--- src/rtl/wb_pkg.sv ---
// wb_pkg: writeback source encodings, entry layout and the source-select function
package wb_pkg;
    localparam int WB_XLEN = 32;
    localparam int WB_RAW = 5;
    typedef enum logic [2:0] {
        WB_ALU   = 3'b000,
        WB_LINK  = 3'b001,
        WB_PCREL = 3'b010,
        WB_MEM   = 3'b011,
        WB_IMM   = 3'b100,
        WB_ZERO  = 3'b101
    } wb_sel_t;
    typedef struct packed {
        logic [WB_XLEN-1:0] data;
        logic [WB_RAW-1:0]  rd;
        logic               we;
    } wb_entry_t;
    function automatic logic sel_legal(input wb_sel_t s);
        return !(s[2] & s[1]);
    endfunction
    function automatic logic [WB_XLEN-1:0] wb_select(
        input wb_sel_t s,
        input logic [WB_XLEN-1:0] alu, link, rel, mem, imm
    );
        return s == WB_ALU   ? alu  :
               s == WB_LINK  ? link :
               s == WB_PCREL ? rel  :
               s == WB_MEM   ? mem  :
               s == WB_IMM   ? imm  : '0;
    endfunction
endpackage

--- src/rtl/wb_skid_buf.sv ---
// wb_skid_buf: two-entry elastic buffer (main + skid) with flush, in-order output
module wb_skid_buf #(
    parameter int W = 38
) (
    input  logic         clk,
    input  logic         reset,
    input  logic         flush,
    input  logic         in_valid,
    output logic         in_ready,
    input  logic [W-1:0] in_data,
    output logic         out_valid,
    input  logic         out_ready,
    output logic [W-1:0] out_data
);
    logic         s_valid;
    logic [W-1:0] s_data;
    logic         acc;
    assign in_ready = !s_valid & !reset;
    assign acc = in_valid & in_ready & !flush;
    always_ff @(posedge clk) begin
        if (reset) begin
            out_valid <= 1'b0;
            out_data  <= '0;
            s_valid   <= 1'b0;
            s_data    <= '0;
        end else if (flush) begin
            out_valid <= 1'b0;
            s_valid   <= 1'b0;
        end else if (!out_valid || out_ready) begin
            out_valid <= s_valid | acc;
            s_valid   <= 1'b0;
            if (s_valid) out_data <= s_data;
            else if (acc) out_data <= in_data;
        end else if (acc) begin
            s_valid <= 1'b1;
            s_data  <= in_data;
        end
    end
endmodule

--- src/rtl/wb_select_stage.sv ---
// wb_select_stage: registered writeback-result selector with skid buffer and forwarding tap
module wb_select_stage
    import wb_pkg::*;
#(
    parameter int XLEN = 32,
    parameter int PCW  = 9,
    parameter int RAW  = 5
) (
    input  logic            clk,
    input  logic            reset,
    input  logic            flush,
    input  logic            in_valid,
    output logic            in_ready,
    input  logic [2:0]      in_sel,
    input  logic [PCW-1:0]  in_pc_link,
    input  logic [PCW-1:0]  in_pc_rel,
    input  logic [XLEN-1:0] in_alu,
    input  logic [XLEN-1:0] in_mem,
    input  logic [XLEN-1:0] in_imm,
    input  logic [RAW-1:0]  in_rd,
    input  logic            in_we,
    output logic            out_valid,
    input  logic            out_ready,
    output logic [XLEN-1:0] out_data,
    output logic [RAW-1:0]  out_rd,
    output logic            out_we,
    output logic            fwd_valid,
    output logic [RAW-1:0]  fwd_rd,
    output logic [XLEN-1:0] fwd_data,
    output logic            err_illegal
);
    localparam int W = XLEN + RAW + 1;
    wb_sel_t       sel;
    logic          legal;
    logic          acc;
    logic [XLEN-1:0] data;
    logic [W-1:0]  q;
    assign sel = wb_sel_t'(in_sel);
    assign legal = sel_legal(sel);
    assign data = XLEN'(wb_select(sel, WB_XLEN'(in_alu), WB_XLEN'(in_pc_link),
                                  WB_XLEN'(in_pc_rel), WB_XLEN'(in_mem), WB_XLEN'(in_imm)));
    assign acc = in_valid & in_ready & !flush;
    wb_skid_buf #(.W(W)) u_buf (
        .clk(clk),
        .reset(reset),
        .flush(flush),
        .in_valid(in_valid),
        .in_ready(in_ready),
        .in_data({data, in_rd, in_we & (|in_rd) & legal}),
        .out_valid(out_valid),
        .out_ready(out_ready),
        .out_data(q)
    );
    assign {out_data, out_rd, out_we} = q;
    assign fwd_valid = out_valid & out_we;
    assign fwd_rd = out_rd;
    assign fwd_data = out_data;
    always_ff @(posedge clk) begin
        if (reset) err_illegal <= 1'b0;
        else if (acc && !legal) err_illegal <= 1'b1;
    end
endmodule

--- config.mk ---
export PLATFORM = ihp-sg13g2
export DESIGN_NAME = wb_select_stage
export DESIGN_NICKNAME = d
export VERILOG_FILES = /design/src/rtl/wb_pkg.sv /design/src/rtl/wb_skid_buf.sv /design/src/rtl/wb_select_stage.sv
export SDC_FILE = /design/constraint.sdc
export NUM_CORES = 1
export LEC_CHECK = 0
export BUFFER_PORTS_ARGS = -buffer_cell sg13g2_buf_2
export CAP_MARGIN = 20
export CORE_AREA = 22 22 164 167
export CTS_CLUSTER_DIAMETER = 200
export DETAILED_ROUTE_END_ITERATION = 10
export DIE_AREA = 0 0 186 189
export HOLD_SLACK_MARGIN = 0.05
export PLACE_DENSITY_LB_ADDON = 0.1
export SLEW_MARGIN = 20
export SYNTH_ARGS = -nofsm -noshare
export SYNTH_HDL_FRONTEND = slang
export SYNTH_SLANG_ARGS = --single-unit
--- constraint.sdc ---
create_clock -name clk -period 1.1 [get_ports clk]
set_input_delay 0.055 -clock clk [delete_from_list [all_inputs] [get_ports clk]]
set_output_delay 0.055 -clock clk [all_outputs]
set_load 0.01 [all_outputs]
--- ihp-sg13g2_excerpts/config.mk ---
# From ihp-sg13g2/config.mk (excerpt)
# A value set with ?= is a default, which the design's own settings replace.
export DONT_USE_CELLS += \
sg13g2_lgcp_1 \
sg13g2_sighold \
sg13g2_slgcp_1 \
sg13g2_dfrbp_2
export CORE_MARGIN ?= 17.5
export PLACE_DENSITY ?= 0.65
export MIN_ROUTING_LAYER    ?= Metal2
export MAX_ROUTING_LAYER    ?= Metal5
--- ihp-sg13g2_excerpts/tech.lef ---
# From ihp-sg13g2/lef/sg13g2_tech.lef (excerpt)
LAYER Metal2
  TYPE ROUTING ;
  DIRECTION VERTICAL ;
  PITCH 0.48 ;
  WIDTH 0.20 ;
END Metal2
LAYER Metal3
  TYPE ROUTING ;
  DIRECTION HORIZONTAL ;
  PITCH 0.42 ;
  WIDTH 0.20 ;
END Metal3
LAYER Metal4
  TYPE ROUTING ;
  DIRECTION VERTICAL ;
  PITCH 0.48 ;
  WIDTH 0.20 ;
END Metal4
LAYER Metal5
  TYPE ROUTING ;
  DIRECTION HORIZONTAL ;
  PITCH 0.42 ;
  WIDTH 0.20 ;
END Metal5
# From ihp-sg13g2/lef/sg13g2_stdcell.lef (excerpt)
SITE CoreSite
  CLASS CORE ;
  SIZE 0.48 BY 3.78 ;
END CoreSite
--- ihp-sg13g2_excerpts/setRC.tcl ---
# From ihp-sg13g2/setRC.tcl (excerpt)
# Resistance in kohm and capacitance in pF, per um of wire. Final timing uses extracted values instead.
set_layer_rc -layer Metal2 -resistance 2.53519E-03 -capacitance 1.69121E-04
set_layer_rc -layer Metal3 -resistance 1.54329E-03 -capacitance 1.82832E-04
set_layer_rc -layer Metal4 -resistance 6.31424E-04 -capacitance 1.66454E-04
set_layer_rc -layer Metal5 -resistance 6.84051E-04 -capacitance 8.57431E-05
set_wire_rc -signal -resistance 2.07259E-03 -capacitance 1.73072E-04
set_wire_rc -clock -resistance 2.48603E-03 -capacitance 1.44812E-04
--- ihp-sg13g2_excerpts/cells.lib ---
/* An excerpt, not the whole library; the values are those that the flow read. It holds, for a
   selection of cell families, the type with the most instances after synthesis of the first run.
   Some cells of the worst setup path after layout of the first run are included. Some of that
   path's arcs have their delay table, with only the index points near the path's slews and loads.
   Other cells, attributes and tables are omitted. */
/* ihp-sg13g2/lib/sg13g2_stdcell_typ_1p20V_25C.lib */
library (sg13g2_stdcell_typ_1p20V_25C) {
  delay_model : table_lookup;
  capacitive_load_unit (1,pf);
  leakage_power_unit : "1pW";
  time_unit : "1ns";
  voltage_unit : "1V";
  input_threshold_pct_fall : 50;
  input_threshold_pct_rise : 50;
  nom_temperature : 25;
  nom_voltage : 1.2;
  output_threshold_pct_fall : 50;
  output_threshold_pct_rise : 50;
  slew_lower_threshold_pct_fall : 20;
  slew_lower_threshold_pct_rise : 20;
  slew_upper_threshold_pct_fall : 80;
  slew_upper_threshold_pct_rise : 80;
  operating_conditions (sg13g2_stdcell_typ_1p20V_25C) {
    process : 1;
    temperature : 25;
    voltage : 1.2;
  }
  lu_table_template (TIMING_DELAY_7x7ds1) {
    variable_1 : input_net_transition;
    variable_2 : total_output_net_capacitance;
  }
  cell (sg13g2_and2_1) {
    area : 9.072;
    cell_leakage_power : 137.61;
    pin (X) {
      direction : "output";
      function : "(A*B)";
      max_capacitance : 0.3;
      timing () {
        related_pin : "B";
        timing_sense : positive_unate;
        timing_type : combinational;
        cell_rise (TIMING_DELAY_7x7ds1) {
          index_1 ("0.0186, 0.0966, 0.174");
          index_2 ("0.001, 0.0234");
          values ( \
            "0.0708644, 0.139707", \
            "0.101782, 0.171414", \
            "0.12286, 0.19369" \
          );
        }
      }
    }
    pin (A) {
      direction : "input";
      capacitance : 0.00254256;
    }
    pin (B) {
      direction : "input";
      capacitance : 0.00253612;
    }
  }
  cell (sg13g2_buf_1) {
    area : 7.2576;
    cell_leakage_power : 110.317;
    pin (X) {
      direction : "output";
      function : "A";
      max_capacitance : 0.3;
      timing () {
        related_pin : "A";
        timing_sense : positive_unate;
        timing_type : combinational;
        cell_fall (TIMING_DELAY_7x7ds1) {
          index_1 ("0.0186, 0.0966");
          index_2 ("0.001, 0.0234");
          values ( \
            "0.0526983, 0.107891", \
            "0.0854813, 0.142136" \
          );
        }
      }
    }
    pin (A) {
      direction : "input";
      capacitance : 0.00226339;
    }
  }
  cell (sg13g2_dfrbpq_1) {
    area : 48.9888;
    cell_leakage_power : 510.516;
    pin (Q) {
      direction : "output";
      function : "IQ";
      max_capacitance : 0.3;
    }
    pin (CLK) {
      direction : "input";
      capacitance : 0.00276968;
    }
    pin (D) {
      direction : "input";
      capacitance : 0.00141962;
    }
    pin (RESET_B) {
      direction : "input";
      capacitance : 0.00508666;
    }
    ff (IQ,IQN) {
      clear : "RESET_B'";
      clocked_on : "CLK";
      next_state : "D";
    }
  }
  cell (sg13g2_dfrbpq_2) {
    area : 50.8032;
    pin (Q) {
      direction : "output";
      function : "IQ";
      max_capacitance : 0.6;
      timing () {
        related_pin : "CLK";
        timing_sense : non_unate;
        timing_type : rising_edge;
        cell_fall (TIMING_DELAY_7x7ds1) {
          index_1 ("0.0186, 0.0966");
          index_2 ("0.001, 0.0468, 0.078");
          values ( \
            "0.166796, 0.229169, 0.264228", \
            "0.204373, 0.266674, 0.301771" \
          );
        }
      }
    }
    pin (CLK) {
      direction : "input";
      capacitance : 0.00277906;
    }
    pin (D) {
      direction : "input";
      capacitance : 0.00142328;
    }
    pin (RESET_B) {
      direction : "input";
      capacitance : 0.00513072;
    }
    ff (IQ,IQN) {
      clear : "RESET_B'";
      clocked_on : "CLK";
      next_state : "D";
    }
  }
  cell (sg13g2_nand3_1) {
    area : 9.072;
    pin (Y) {
      direction : "output";
      function : "!(A*B*C)";
      max_capacitance : 0.3;
      timing () {
        related_pin : "C";
        timing_sense : negative_unate;
        timing_type : combinational;
        cell_fall (TIMING_DELAY_7x7ds1) {
          index_1 ("0.0186, 0.0966");
          index_2 ("0.001, 0.0234");
          values ( \
            "0.0571511, 0.192513", \
            "0.0828929, 0.223763" \
          );
        }
      }
    }
    pin (A) {
      direction : "input";
      capacitance : 0.00287977;
    }
    pin (B) {
      direction : "input";
      capacitance : 0.00300949;
    }
    pin (C) {
      direction : "input";
      capacitance : 0.00297917;
    }
  }
  cell (sg13g2_nor2b_2) {
    area : 12.7008;
    pin (Y) {
      direction : "output";
      function : "!(A+!B_N)";
      max_capacitance : 0.6;
      timing () {
        related_pin : "A";
        timing_sense : negative_unate;
        timing_type : combinational;
        cell_rise (TIMING_DELAY_7x7ds1) {
          index_1 ("0.0186, 0.0966, 0.174");
          index_2 ("0.001, 0.0468, 0.078");
          values ( \
            "0.0307219, 0.166918, 0.257092", \
            "0.0513053, 0.202243, 0.292557", \
            "0.0617032, 0.235822, 0.327424" \
          );
        }
      }
    }
    pin (A) {
      direction : "input";
      capacitance : 0.00567165;
    }
    pin (B_N) {
      direction : "input";
      capacitance : 0.00268047;
    }
  }
  cell (sg13g2_o21ai_1) {
    area : 9.072;
    cell_leakage_power : 126.64;
    pin (Y) {
      direction : "output";
      function : "!((A1+A2)*B1)";
      max_capacitance : 0.3;
      timing () {
        related_pin : "A2";
        timing_sense : negative_unate;
        timing_type : combinational;
        cell_rise (TIMING_DELAY_7x7ds1) {
          index_1 ("0.0186, 0.0966, 0.174");
          index_2 ("0.001, 0.0234, 0.039");
          values ( \
            "0.0584838, 0.216364, 0.323736", \
            "0.0878974, 0.251992, 0.359716", \
            "0.108542, 0.286795, 0.394957" \
          );
        }
      }
    }
    pin (A1) {
      direction : "input";
      capacitance : 0.00337155;
    }
    pin (A2) {
      direction : "input";
      capacitance : 0.0033406;
    }
    pin (B1) {
      direction : "input";
      capacitance : 0.00320963;
    }
  }
}
# Use of the excerpt's cells after synthesis of the first run
[synth_cells_by_type]
columns = ["cell_type", "count", "area_um2"]
rows = [
  ["dfrbpq_1", 79, 3870.1],
  ["o21ai_1", 62, 562.5],
  ["buf_1", 57, 413.7],
  ["and2_1", 53, 480.8],
  ["nand3_1", 47, 426.4],
  ["nor2b_2", 1, 12.7],
  ["types not in the excerpt (25)", 292, 3172.3],
  ["total", 591, 8938.5],
]

# Cell delays on the worst setup path of the routed design of the first run
# With extracted wires. A load is pins plus wire; the timer also models wire resistance, so a delay can differ from the table's value at that load.
[layout_launch]
path_type = "reg-to-reg"
launch_clock_arrival_ns = 0.2931
[layout_path_arcs]
columns = ["cell_type", "arc", "edge_in_out", "wire_delay_in_ns", "input_transition_ns", "fanout", "load_pF", "cell_delay_ns", "out_arrival_ns"]
rows = [
  ["dfrbpq_2", "CLK to Q", "rise to fall", 0.0000, 0.0282, 3, 0.0202, 0.1973, 0.4905],
  ["buf_8", "A to X", "fall to fall", 0.0002, 0.0435, 5, 0.0256, 0.0835, 0.5742],
  ["nor2b_2", "A to Y", "fall to rise", 0.0003, 0.0254, 2, 0.0094, 0.0576, 0.6321],
  ["nand3_1", "C to Y", "rise to fall", 0.0001, 0.0556, 3, 0.0154, 0.1576, 0.7898],
  ["buf_4", "A to X", "fall to fall", 0.0002, 0.1537, 8, 0.0533, 0.1546, 0.9447],
  ["buf_1", "A to X", "fall to fall", 0.0009, 0.0577, 2, 0.0085, 0.0878, 1.0334],
  ["o21ai_1", "A2 to Y", "fall to rise", 0.0001, 0.0361, 1, 0.0070, 0.1081, 1.1416],
  ["and2_1", "B to X", "rise to rise", 0.0001, 0.1062, 1, 0.0046, 0.1155, 1.2572],
]
[layout_capture]
arrival_time_ns = 1.2572
required_ns = 1.2768
slack_ns = 0.0196

==> out/summary.txt, run 1 <==
status = complete, but fails checks
violated checks = fanout limit
Crit. End Element = flip-flop
io pins = 207
Well-Tap Cells = 0
Metal2 Routed Length = 13.1 mm
wirelength, routed = 23.9 mm
Fin. Hold Viols = 0
clock net sink count = 79
final worst path period share = 98.2%
Die X-Extent = 186 µm
Netlist cell types = 31
Buffers on Ports = 206
power per cell area = 629 nW/µm²
initial antenna violation count = 0
vias per inst = 5.44
fmax = 0.926 GHz
Min Hold Slack = 0.0797 ns
Synth Cell Area = 8940 µm²
post-route minimum period = 1.08 ns
Metal3 WL = 10.0 mm
ANT nets after route = 0
largest net degree at the start of global routing = 17
maximum root-to-sink buffer count = 2
post-DP HPWL = 19.6 mm
Lkg Pwr = 579 nW
CTS tree = done
Detailed Routing Iterations Pass 1 = 4
area delta synth->final = 39.0%
Die Area = 35200 µm²
GRT overflow = 0
RD Place Congestion = 0.614
register area share after synthesis = 43.3%
RSZ-0062 raised after global routing = true
synthesized instance count = 591
die height = 189 µm
clock slew seen by the registers of the worst setup and hold paths = 0.03 ns
H-Tree Depth = 4
nets = 1031
GRT Total Usage = 9.09%
final setup fails = 0
drt first-iter violations = 254
CP startpoint kind = flip-flop
# rows = 38
mean post-synth cell area = 15.1 µm²
setup tns final = 0 ns
Worst EP required = 1.28 ns
Worst-Margin Slew = 0.228 ns
crit path kind = reg -> reg
Initial Utilization = 44.0%
pins over their fanout limit = 1
clock latency at the later pin of the worst-skew pair = 0.29 ns
core area = 20300 µm²
Crit Path Max Fanout = 8
vias in the first global route = 5065
Worst VDD drop = 12.1 mV
share of post-route cells with drive strength above 1 = 31.4%
Worst Skew = 0.00356 ns
Yosys Warn Count = 1
residual DRC count = 0
first-pass GRT wire length = 35.8 mm
Antenna Cells = 0
Via Count = 4904
worst path arrival time = 1.26 ns
Max Cap Viol = 0
Routed WL per cell = 26.4 µm
Seq cells post-synth = 79
worst hold path type = in -> reg
Routed Metal4 length = 743 µm
max-slew violation count = 0
relative slew slack = 90.9%
Root Driver = buf_8
Final Util = 61.1%
CTS buffer count = 17
fill count = 1109
where the power goes:
part / total, mW / switching [mW] / internal (mW)
Combinational: 0.738 / 0.354 / 0.384
Sequential: 3.97 / 0.0202 / 3.95
Clock: 3.11 / 0.930 / 2.18
Total: 7.81 / 1.30 / 6.51
cell type report:
cell class	count	area (µm²)	share of cell area [%]
clock buffers	17	749	6.03
repair buffers	302	3010	24.2
multi-input cells	412	4150	33.4
inverters	12	67.1	0.540
tie cells	79	573	4.61
flip-flops and latches	79	3870	31.2
clock inverters	1	5.44	0.0438
worst max-delay path, cell delays in order, from the launching register on:
cell and delay (ns):
dfrbpq_2 0.20, buf_8 0.08, nor2b_2 0.06, nand3_1 0.16, buf_4 0.15, buf_1 0.09, o21ai_1 0.11, and2_1 0.12
cells in the mapped netlist, drive strengths merged:
cell type | instances | share of area (%)
tiehi | 1 | 0.081
mux2 | 36 | 7.3
nor2b | 7 | 0.75
or3 | 1 | 0.14
a21oi | 25 | 2.5
o21ai | 62 | 6.3
nand2 | 47 | 3.9
dfrbpq | 79 | 43
and3 | 1 | 0.14
buf | 87 | 10
and4 | 3 | 0.49
a221oi | 5 | 0.81
and2 | 53 | 5.4
nand3 | 47 | 4.8
inv | 12 | 0.75
a22oi | 28 | 3.4
nor4 | 12 | 1.7
a21o | 5 | 0.71
nor3 | 16 | 1.6
nand2b | 32 | 3.3
nor2 | 32 | 2.6
sequential cells by signal, summed over array words and instances, names as in the netlist:
signal	count
u_buf.s_valid	1
u_buf.out_data	38
u_buf.out_valid	1
u_buf.s_data	38
err_illegal	1
layout by cell type (no fill, tap or decap), types with 16 or more instances in the layout:
master,instances
o21ai_1,62
nand2_1,45
tiehi,79
buf_16,16
mux2_1,36
a22oi_1,28
buf_1,40
nand2b_1,31
a21oi_1,24
nor2_1,31
nand3_1,47
dfrbpq_1,78
and2_1,53
buf_2,225
through the flow:
| stage | power (mW) | cells | cell area, µm² | worst slack (ns) |
|---|---|---|---|---|
| 2_1_floorplan | 4.38 | 669 | 9510 | 0.0984 |
| 3_3_place_gp | 4.67 | 867 | 11300 | 0.0197 |
| 3_5_place_dp | 4.69 | 867 | 11300 | -0.0247 |
| 4_1_cts | 7.84 | 899 | 12300 | -0.00680 |
| 5_1_grt | 8.04 | 902 | 12400 | -0.0460 |
| 6_report | 7.81 | 902 | 12400 | 0.0196 |
metal layers:
| metal | up-vias | GRT usage [%] | part of all wire, % |
|---|---|---|---|
| Metal5 | - | 0 | 0 |
| Metal4 | 0 | 0.318 | 3.1 |
| Metal3 | 93 | 13.8 | 42 |
| Metal2 | 2208 | 23.2 | 55 |
| Metal1 | 2603 | - | - |
path summary, 6_finish.rpt:
check / to / cells after the start / slack, ns / start
max: u_buf.s_data[36] / 7 / 0.02 / u_buf.s_valid
min: u_buf.s_data[14] / 3 / 0.08 / in_mem[8]
max reg2reg: u_buf.s_data[36] / 7 / 0.02 / u_buf.s_valid
min reg2reg: u_buf.out_data[24] / 2 / 0.30 / u_buf.out_data[24]
repair_timing:
| action | CTS | global route |
|---|---|---|
| pin swaps | 2 | 13 |
| endpoints found under the setup margin | 28 | 66 |
| hold buffers | 12 | 0 |
| gates resized for setup | 7 | 30 |
| setup buffers | 2 | 4 |
| hold endpoints to repair | 12 | 0 |
logic make-up (layout without fill, tap and decap cells):
group / after synthesis / in the layout / share of synthesized area [%]
and+or+nand+nor: 251 / 251 / 24.8
AOI/OAI and AO/OA: 125 / 125 / 13.8
buffers and inverters: 99 / 332 / 10.8
DFF: 79 / 79 / 43.3
muxes: 36 / 36 / 7.31
other: 1 / 79 / 0.0812
Power figures use the tool's default switching activity.
==> inputs of run 2 (changes only) <==
--- a/config.mk
+++ b/config.mk
@@ -7,13 +7,14 @@
 export LEC_CHECK = 0
 export BUFFER_PORTS_ARGS = -buffer_cell sg13g2_buf_2
 export CAP_MARGIN = 20
-export CORE_AREA = 22 22 164 167
+export CORE_AREA = 22 22 171 174
 export CTS_CLUSTER_DIAMETER = 200
 export DETAILED_ROUTE_END_ITERATION = 10
-export DIE_AREA = 0 0 186 189
+export DIE_AREA = 0 0 193 196
 export HOLD_SLACK_MARGIN = 0.05
 export PLACE_DENSITY_LB_ADDON = 0.1
 export SLEW_MARGIN = 20
 export SYNTH_ARGS = -nofsm -noshare
 export SYNTH_HDL_FRONTEND = slang
+export SYNTH_HIERARCHICAL = 1
 export SYNTH_SLANG_ARGS = --single-unit
==> constraint.sdc (replaced) <==
create_clock -name clk -period 1.1 [get_ports clk]
set_input_delay 0.11 -clock clk [delete_from_list [all_inputs] [get_ports clk]]
set_output_delay 0.11 -clock clk [all_outputs]
set_load 0.01 [all_outputs]
==> out/summary.txt, run 2 <==
ys flop type = dfrbpq_1 (unchanged)
CP Buf/Inv Count = 3 (unchanged)
most common cell after layout, fill and taps aside = buf_2 (unchanged)
RD Place Congestion = 0.621 (was 0.614)
CTS tree = done (unchanged)
Clock Power Share = 39.6% (was 39.8%)
CTS buffer count = 17 (unchanged)
switching fraction of total power = 16.6% (was 16.7%)
number of placed instances, taps included = 932 (was 867)
wirelength, routed = 23.5 mm (was 23.9 mm)
area of the multi-input gates = 5000 µm² (was 4150 µm²)
crit-path leading delay family = buffers and inverters (was simple AND/OR/NAND/NOR gates)
grt Metal3 use = 13.5% (was 13.8%)
post-route minimum period = 1.02 ns (was 1.08 ns)
CP startpoint kind = flip-flop (unchanged)
Via Count = 4931 (was 4904)
Crit Path Max Fanout = 4 (was 8)
GRT Total Usage = 8.44% (was 9.09%)
Root Driver = buf_8 (unchanged)
Die Area = 37800 µm² (was 35200 µm²)
Antenna Cells = 0 (unchanged)
H-Tree Depth = 4 (unchanged)
combinational share of power = 9.9% (was 9.5%)
GR Util Metal4 = 0.0705% (was 0.318%)
Seq pwr share = 50.4% (was 50.8%)
Fin. Hold Viols = 0 (unchanged)
first-pass GRT wire length = 35.8 mm (about the same)
RSZ-0062 raised after global routing = false (was true)
total power = 7.84 mW (was 7.81 mW)
io pins = 207 (unchanged)
# rows = 40 (was 38)
register area share after synthesis = 39.7% (was 43.3%)
status = complete, but fails checks (unchanged)
Lkg Pwr = 656 nW (was 579 nW)
residual DRC count = 0 (unchanged)
GRT overflow = 0 (unchanged)
worst hold path type = in -> reg (unchanged)
FF-to-FF Start = u_buf/out_valid (was u_buf.s_valid)
Detailed Routing Iterations Pass 1 = 4 (unchanged)
sw power = 1.30 mW (about the same)
max-slew violation count = 0 (unchanged)
fill count = 1264 (was 1109)
gr busiest metal = Metal2 (unchanged)
Crit. End Element = flip-flop (unchanged)
post-DP HPWL = 19.4 mm (was 19.6 mm)
fmax = 0.984 GHz (was 0.926 GHz)
cell depth of the worst hold path = 4 (was 3)
relative slew slack = 93.0% (was 90.9%)
Worst-Margin Slew = 0.174 ns (was 0.228 ns)
Netlist cell types = 29 (was 31)
Min Hold Slack = 0.0820 ns (was 0.0797 ns)
pins over their fanout limit = 1 (unchanged)
Max Cap Viol = 0 (unchanged)
CP max stage cell = dfrbpq_2 (unchanged)
Die X-Extent = 193 µm (was 186 µm)
Initial Utilization = 43.3% (was 44.0%)
crit-path max cell delay = 0.19 ns (was 0.20 ns)
vias in the first global route = 5286 (was 5065)
nets = 1094 (was 1031)
clock net sink count = 79 (unchanged)
synth top area cells = dfrbpq_1 40%, mux2_1 16%, nor2b_1 9.4%, a21oi_1 6.2%, nand2b_1 6.1% (was dfrbpq_1 43%, mux2_1 7.3%, o21ai_1 6.3%, and2_1 5.4%, nand3_1 4.8%)
worst-path cell chain = nand2b_1, nor4_2, buf_2, buf_1, buf_1, mux2_1 (was buf_8, nor2b_2, nand3_1, buf_4, buf_1, o21ai_1, and2_1)
Reg-to-Reg End = u_buf/s_data[8] (was u_buf.s_data[36])
final setup fails = 0 (unchanged)
mean post-synth cell area = 15.3 µm² (was 15.1 µm²)
Synth top cells by count = 101 x nor2b_1, 84 x mux2_1, 79 x dfrbpq_1, 71 x nand2_1, 67 x a21oi_1 (was 79 x dfrbpq_1, 62 x o21ai_1, 57 x buf_1, 53 x and2_1, 47 x nand3_1)
Worst Hold End = err_illegal (was u_buf.s_data[14])
Buffers on Ports = 206 (unchanged)
Top Registers = u_buf/out_data: 38 flops, u_buf/s_data: 38 flops (was u_buf.out_data: 38 flops, u_buf.s_data: 38 flops)
Worst VDD drop = 17.7 mV (was 12.1 mV)
clock latency at the later pin of the worst-skew pair = 0.30 ns (was 0.29 ns)
die height = 196 µm (was 189 µm)
maximum root-to-sink buffer count = 2 (unchanged)
most frequent cell after synthesis = nor2b_1 (was dfrbpq_1)
core area = 22500 µm² (was 20300 µm²)
final worst path period share = 92.4% (was 98.2%)
Pint = 6.54 mW (was 6.51 mW)
violated checks = fanout limit (unchanged)
clock slew seen by the registers of the worst setup and hold paths = 0.03 ns (about the same)
reg2reg setup slack = 0.08 ns (was 0.02 ns)
min-delay src = in_valid (was in_mem[8])
vias per inst = 5.11 (was 5.44)
Routed Metal4 length = 463 µm (was 743 µm)
Worst Skew = 0.00583 ns (was 0.00356 ns)
R2R depth = 6 (was 7)
largest net degree at the start of global routing = 17 (unchanged)
area delta synth->final = 36.8% (was 39.0%)
Synth Cell Area = 9740 µm² (was 8940 µm²)
synthesized instance count = 638 (was 591)
share of post-route cells with drive strength above 1 = 27.9% (was 31.4%)
top cell type's share of synthesized area = 39.7% (was 43.3%)
register area = 3870 µm² (about the same)
Yosys Warn Count = 4 (was 1)
worst path arrival time = 1.20 ns (was 1.26 ns)
Worst EP required = 1.28 ns (about the same)
post-synth top area cell = dfrbpq_1 (unchanged)
drt first-iter violations = 196 (was 254)
crit path kind = reg -> reg (unchanged)
initial antenna violation count = 0 (unchanged)
Routed WL per cell = 24.4 µm (was 26.4 µm)
post-route insts no fill = 965 (was 902)
Well-Tap Cells = 0 (unchanged)
power per cell area = 589 nW/µm² (was 629 nW/µm²)
ANT nets after route = 0 (unchanged)
Seq cells post-synth = 79 (unchanged)
Metal3 WL = 10.5 mm (was 10.0 mm)
Metal2 Routed Length = 12.6 mm (was 13.1 mm)
CP dominant cell by count = buf_1
commonest non-fill, non-tap cells in the layout = 225 x buf_2, 101 x nor2b_1, 84 x mux2_1 (was 225 x buf_2, 79 x tiehi, 78 x dfrbpq_1)
Metal2 Use GR = 21.0% (was 23.2%)
==> run 2: routing by layer <==
layer	part of all wire [%]	up-vias
Metal1	-	2717
Metal2	54	2152
Metal3	44	62
Metal4	2.0	0
Metal5	0	-
==> run 2: how the worst max path moves through the flow <==
stage                    startpoint            endpoint  slack [ns]  cells after the start
floorplan           u_buf/out_valid    u_buf/s_data[19]        0.12                      5
global placement          in_sel[0]  u_buf/out_data[24]       -0.05                      9
detailed placement        in_sel[2]  u_buf/out_data[24]       -0.11                     10
CTS                   u_buf/s_valid    u_buf/s_data[15]     -0.0008                      5
global route          u_buf/s_valid   u_buf/out_data[0]       0.002                      6
finish              u_buf/out_valid     u_buf/s_data[8]        0.08                      6
==> run 2: what timing repair did <==
action,CTS,global route
setup buffers,2,7
endpoints found under the setup margin,8,66
hold buffers,6,0
hold endpoints to repair,5,0
resized for setup,6,8
pin swaps,0,2
==> run 2: metrics by stage <==
step	setup TNS (ns)	setup slack [ns]	util, %	area (µm²)
after floorplan	0	0.122	-	10300
after global placement	-0.318	-0.0451	54.8	12300
after detailed placement	-0.995	-0.106	54.8	12300
after CTS	-0.000830	-0.000830	58.8	13200
after global routing	0	0.00200	59.2	13300
final	0	0.0840	59.2	13300
==> run 2: tightest hold or removal path, cell delays in order <==
cell and delay (ns):
buf_2 0.07, nand2_1 0.04, or3_1 0.07, a21oi_1 0.05
==> run 2: final cells by class <==
class	instances	share of cell area (%)
flip-flops and latches	79	29.1
tie cells	79	4.30
multi-input cells	463	37.6
clock buffers	17	5.63
inverters	7	0.286
clock inverters	1	0.0409
repair buffers	319	23.1
==> run 2: cell families after synthesis <==
family	share of synthesized area, %
simple gates	26.1
buf+inv	8.77
compound gates	9.59
mux	15.6
flops	39.7
other cells	0.149
==> run 2: power groups by stage <==
| stage | logic [mW] | clock network (mW) | registers (mW) |
|---|---|---|---|
| 2_1_floorplan | 0.423 | 0 | 3.99 |
| 3_3_place_gp | 0.748 | 0 | 3.99 |
| 3_5_place_dp | 0.758 | 0 | 3.99 |
| 4_1_cts | 0.773 | 3.16 | 3.95 |
| 5_1_grt | 0.857 | 3.27 | 3.96 |
| 6_report | 0.778 | 3.11 | 3.96 |
==> inputs of run 3 (changes only) <==
--- a/config.mk
+++ b/config.mk
@@ -7,10 +7,12 @@
 export LEC_CHECK = 0
 export BUFFER_PORTS_ARGS = -buffer_cell sg13g2_buf_2
 export CAP_MARGIN = 20
-export CORE_AREA = 22 22 171 174
+export CELL_PAD_IN_SITES_DETAIL_PLACEMENT = 1
+export CELL_PAD_IN_SITES_GLOBAL_PLACEMENT = 2
+export CORE_AREA = 22 22 198 201
 export CTS_CLUSTER_DIAMETER = 200
 export DETAILED_ROUTE_END_ITERATION = 10
-export DIE_AREA = 0 0 193 196
+export DIE_AREA = 0 0 220 223
 export HOLD_SLACK_MARGIN = 0.05
 export PLACE_DENSITY_LB_ADDON = 0.1
 export SLEW_MARGIN = 20
==> out/summary.txt, run 3 (same netlist as run 2, synthesis figures left out) <==
status = complete, but fails checks (unchanged)
violated checks = fanout limit (unchanged)
first-pass GRT wire length = 40.4 mm (was 35.8 mm)
GRT overflow = 0 (unchanged)
Routed WL per cell = 27.9 µm (was 24.4 µm)
# rows = 47 (was 40)
reg2reg setup slack = 0.07 ns (was 0.08 ns)
Seq pwr share = 50.2% (was 50.4%)
R2R depth = 5 (was 6)
sw power = 1.34 mW (was 1.30 mW)
die height = 223 µm (was 196 µm)
RSZ-0062 raised after global routing = false (unchanged)
post-route minimum period = 1.03 ns (was 1.02 ns)
clock slew seen by the registers of the worst setup and hold paths = 0.03 ns (about the same)
FF-to-FF Start = u_buf/out_valid (unchanged)
Worst Skew = 0.00195 ns (was 0.00583 ns)
commonest non-fill, non-tap cells in the layout = 225 x buf_2, 101 x nor2b_1, 84 x mux2_1 (unchanged)
most common cell after layout, fill and taps aside = buf_2 (unchanged)
fmax = 0.968 GHz (was 0.984 GHz)
Fin. Hold Viols = 0 (unchanged)
post-DP HPWL = 23.2 mm (was 19.4 mm)
register area = 3870 µm² (unchanged)
Worst VDD drop = 12.6 mV (was 17.7 mV)
largest net degree at the start of global routing = 17 (unchanged)
number of placed instances, taps included = 947 (was 932)
Detailed Routing Iterations Pass 1 = 4 (unchanged)
final setup fails = 0 (unchanged)
Lkg Pwr = 1100 nW (was 656 nW)
relative slew slack = 92.0% (was 93.0%)
Die Area = 49100 µm² (was 37800 µm²)
Worst EP required = 1.28 ns (about the same)
CTS tree = done (unchanged)
clock latency at the later pin of the worst-skew pair = 0.29 ns (was 0.30 ns)
cell depth of the worst hold path = 4 (unchanged)
Antenna Cells = 0 (unchanged)
residual DRC count = 0 (unchanged)
Post-Place Worst Slack = -0.147 ns (was -0.106 ns)
final worst path period share = 94.0% (was 92.4%)
fill count = 2284 (was 1264)
CP max stage cell = nor4_2 (was dfrbpq_2)
initial antenna violation count = 0 (unchanged)
setup tns final = 0 ns (unchanged)
pins over their fanout limit = 1 (unchanged)
CP startpoint kind = flip-flop (unchanged)
area delta synth->final = 38.1% (was 36.8%)
Initial Utilization = 31.2% (was 43.3%)
Clock Power Share = 39.6% (about the same)
Max Cap Viol = 0 (unchanged)
combinational share of power = 10.2% (was 9.9%)
vias in the first global route = 5695 (was 5286)
wirelength, routed = 27.2 mm (was 23.5 mm)
post-route insts no fill = 974 (was 965)
Root Driver = buf_8 (unchanged)
final worst slack = 0.0664 ns (was 0.0840 ns)
Via Count = 5031 (was 4931)
core area = 31200 µm² (was 22500 µm²)
area of the multi-input gates = 5000 µm² (unchanged)
Buffers on Ports = 206 (unchanged)
power per cell area = 586 nW/µm² (was 589 nW/µm²)
vias per inst = 5.17 (was 5.11)
share of post-route cells with drive strength above 1 = 28.0% (was 27.9%)
Pint = 6.55 mW (was 6.54 mW)
io pins = 207 (unchanged)
Top Registers = u_buf/out_data: 38 flops, u_buf/s_data: 38 flops (unchanged)
max-slew violation count = 0 (unchanged)
Crit Path Max Fanout = 5 (was 4)
Die X-Extent = 220 µm (was 193 µm)
Crit. End Element = flip-flop (unchanged)
CP Buf/Inv Count = 2 (was 3)
ANT nets after route = 0 (unchanged)
drt first-iter violations = 160 (was 196)
worst hold path type = in -> reg (unchanged)
maximum root-to-sink buffer count = 2 (unchanged)
Well-Tap Cells = 0 (unchanged)
crit-path max cell delay = 0.21 ns (was 0.19 ns)
H-Tree Depth = 4 (unchanged)
Worst-Margin Slew = 0.202 ns (was 0.174 ns)
worst path arrival time = 1.21 ns (was 1.20 ns)
worst-path cell chain = nand2b_1, nor4_2, buf_4, buf_8, mux2_1 (was nand2b_1, nor4_2, buf_2, buf_1, buf_1, mux2_1)
clock net sink count = 79 (unchanged)
min-delay src = in_valid (unchanged)
Reg-to-Reg End = u_buf/s_data[27] (was u_buf/s_data[8])
RD Place Congestion = 0.576 (was 0.621)
GRT Total Usage = 7.34% (was 8.44%)
switching fraction of total power = 16.9% (was 16.6%)
crit path kind = reg -> reg (unchanged)
nets = 1103 (was 1094)
CTS buffer count = 17 (unchanged)
Worst Hold End = err_illegal (unchanged)
crit-path leading delay family = simple AND/OR/NAND/NOR gates (was buffers and inverters)
==> run 3: worst max-delay path by stage <==
stage	startpoint	endpoint	cells after the start	slack (ns)
after floorplan	u_buf/out_valid	u_buf/s_data[19]	5	0.12
after global placement	in_sel[1]	u_buf/out_data[6]	9	-0.1
after detailed placement	in_sel[2]	u_buf/out_data[30]	10	-0.15
after CTS	u_buf/s_valid	in_ready	5	0.003
after global routing	u_buf/s_valid	in_ready	4	0.02
final	u_buf/out_valid	u_buf/s_data[27]	5	0.07
==> run 3: repair_timing <==
action,in CTS,in global routing
pin swaps,1,2
hold buffers,4,0
setup buffers,1,5
gates resized for setup,12,1
setup endpoints to repair,26,26
endpoints found under the hold margin,4,0
==> run 3: tightest hold or removal path, cell delays in order <==
cell     delay [ns]
buf_2          0.08
nand2_1        0.04
or3_1          0.07
a21oi_1        0.06
==> run 3: power by group through the flow <==
stage	combinational, mW	sequential [mW]	clock (mW)
final	0.808	3.96	3.12
after floorplan	0.423	3.99	0
after detailed placement	0.799	3.99	0
after global routing	0.894	3.96	3.31
after CTS	0.813	3.96	3.20
after global placement	0.783	3.99	0
==> run 3: final cells by class <==
class	count	share of cell area, %
tie cells	79	4.26
repair buffers	328	23.9
clock inverters	1	0.0405
inverters	7	0.283
clock buffers	17	5.57
flip-flops and latches	79	28.8
multi-input cells	463	37.2
==> run 3: layer usage <==
metal	up-vias	routed length, µm	GRT usage (%)
Metal1	2739	-	-
Metal2	2267	15300	18.5
Metal3	25	11600	11.6
Metal4	0	226	0.0552
Metal5	-	0	0
==> run 3: stage by stage <==
step	util [%]	power [mW]	hold WS (ns)	cell area (µm²)
5_1_grt	43.1	8.16	0.0804	13500
3_3_place_gp	40.1	4.77	0.286	12500
2_1_floorplan	-	4.41	0.163	10300
4_1_cts	43.0	7.97	0.0720	13400
6_report	43.1	7.89	0.0977	13500
3_5_place_dp	40.1	4.79	0.301	12500
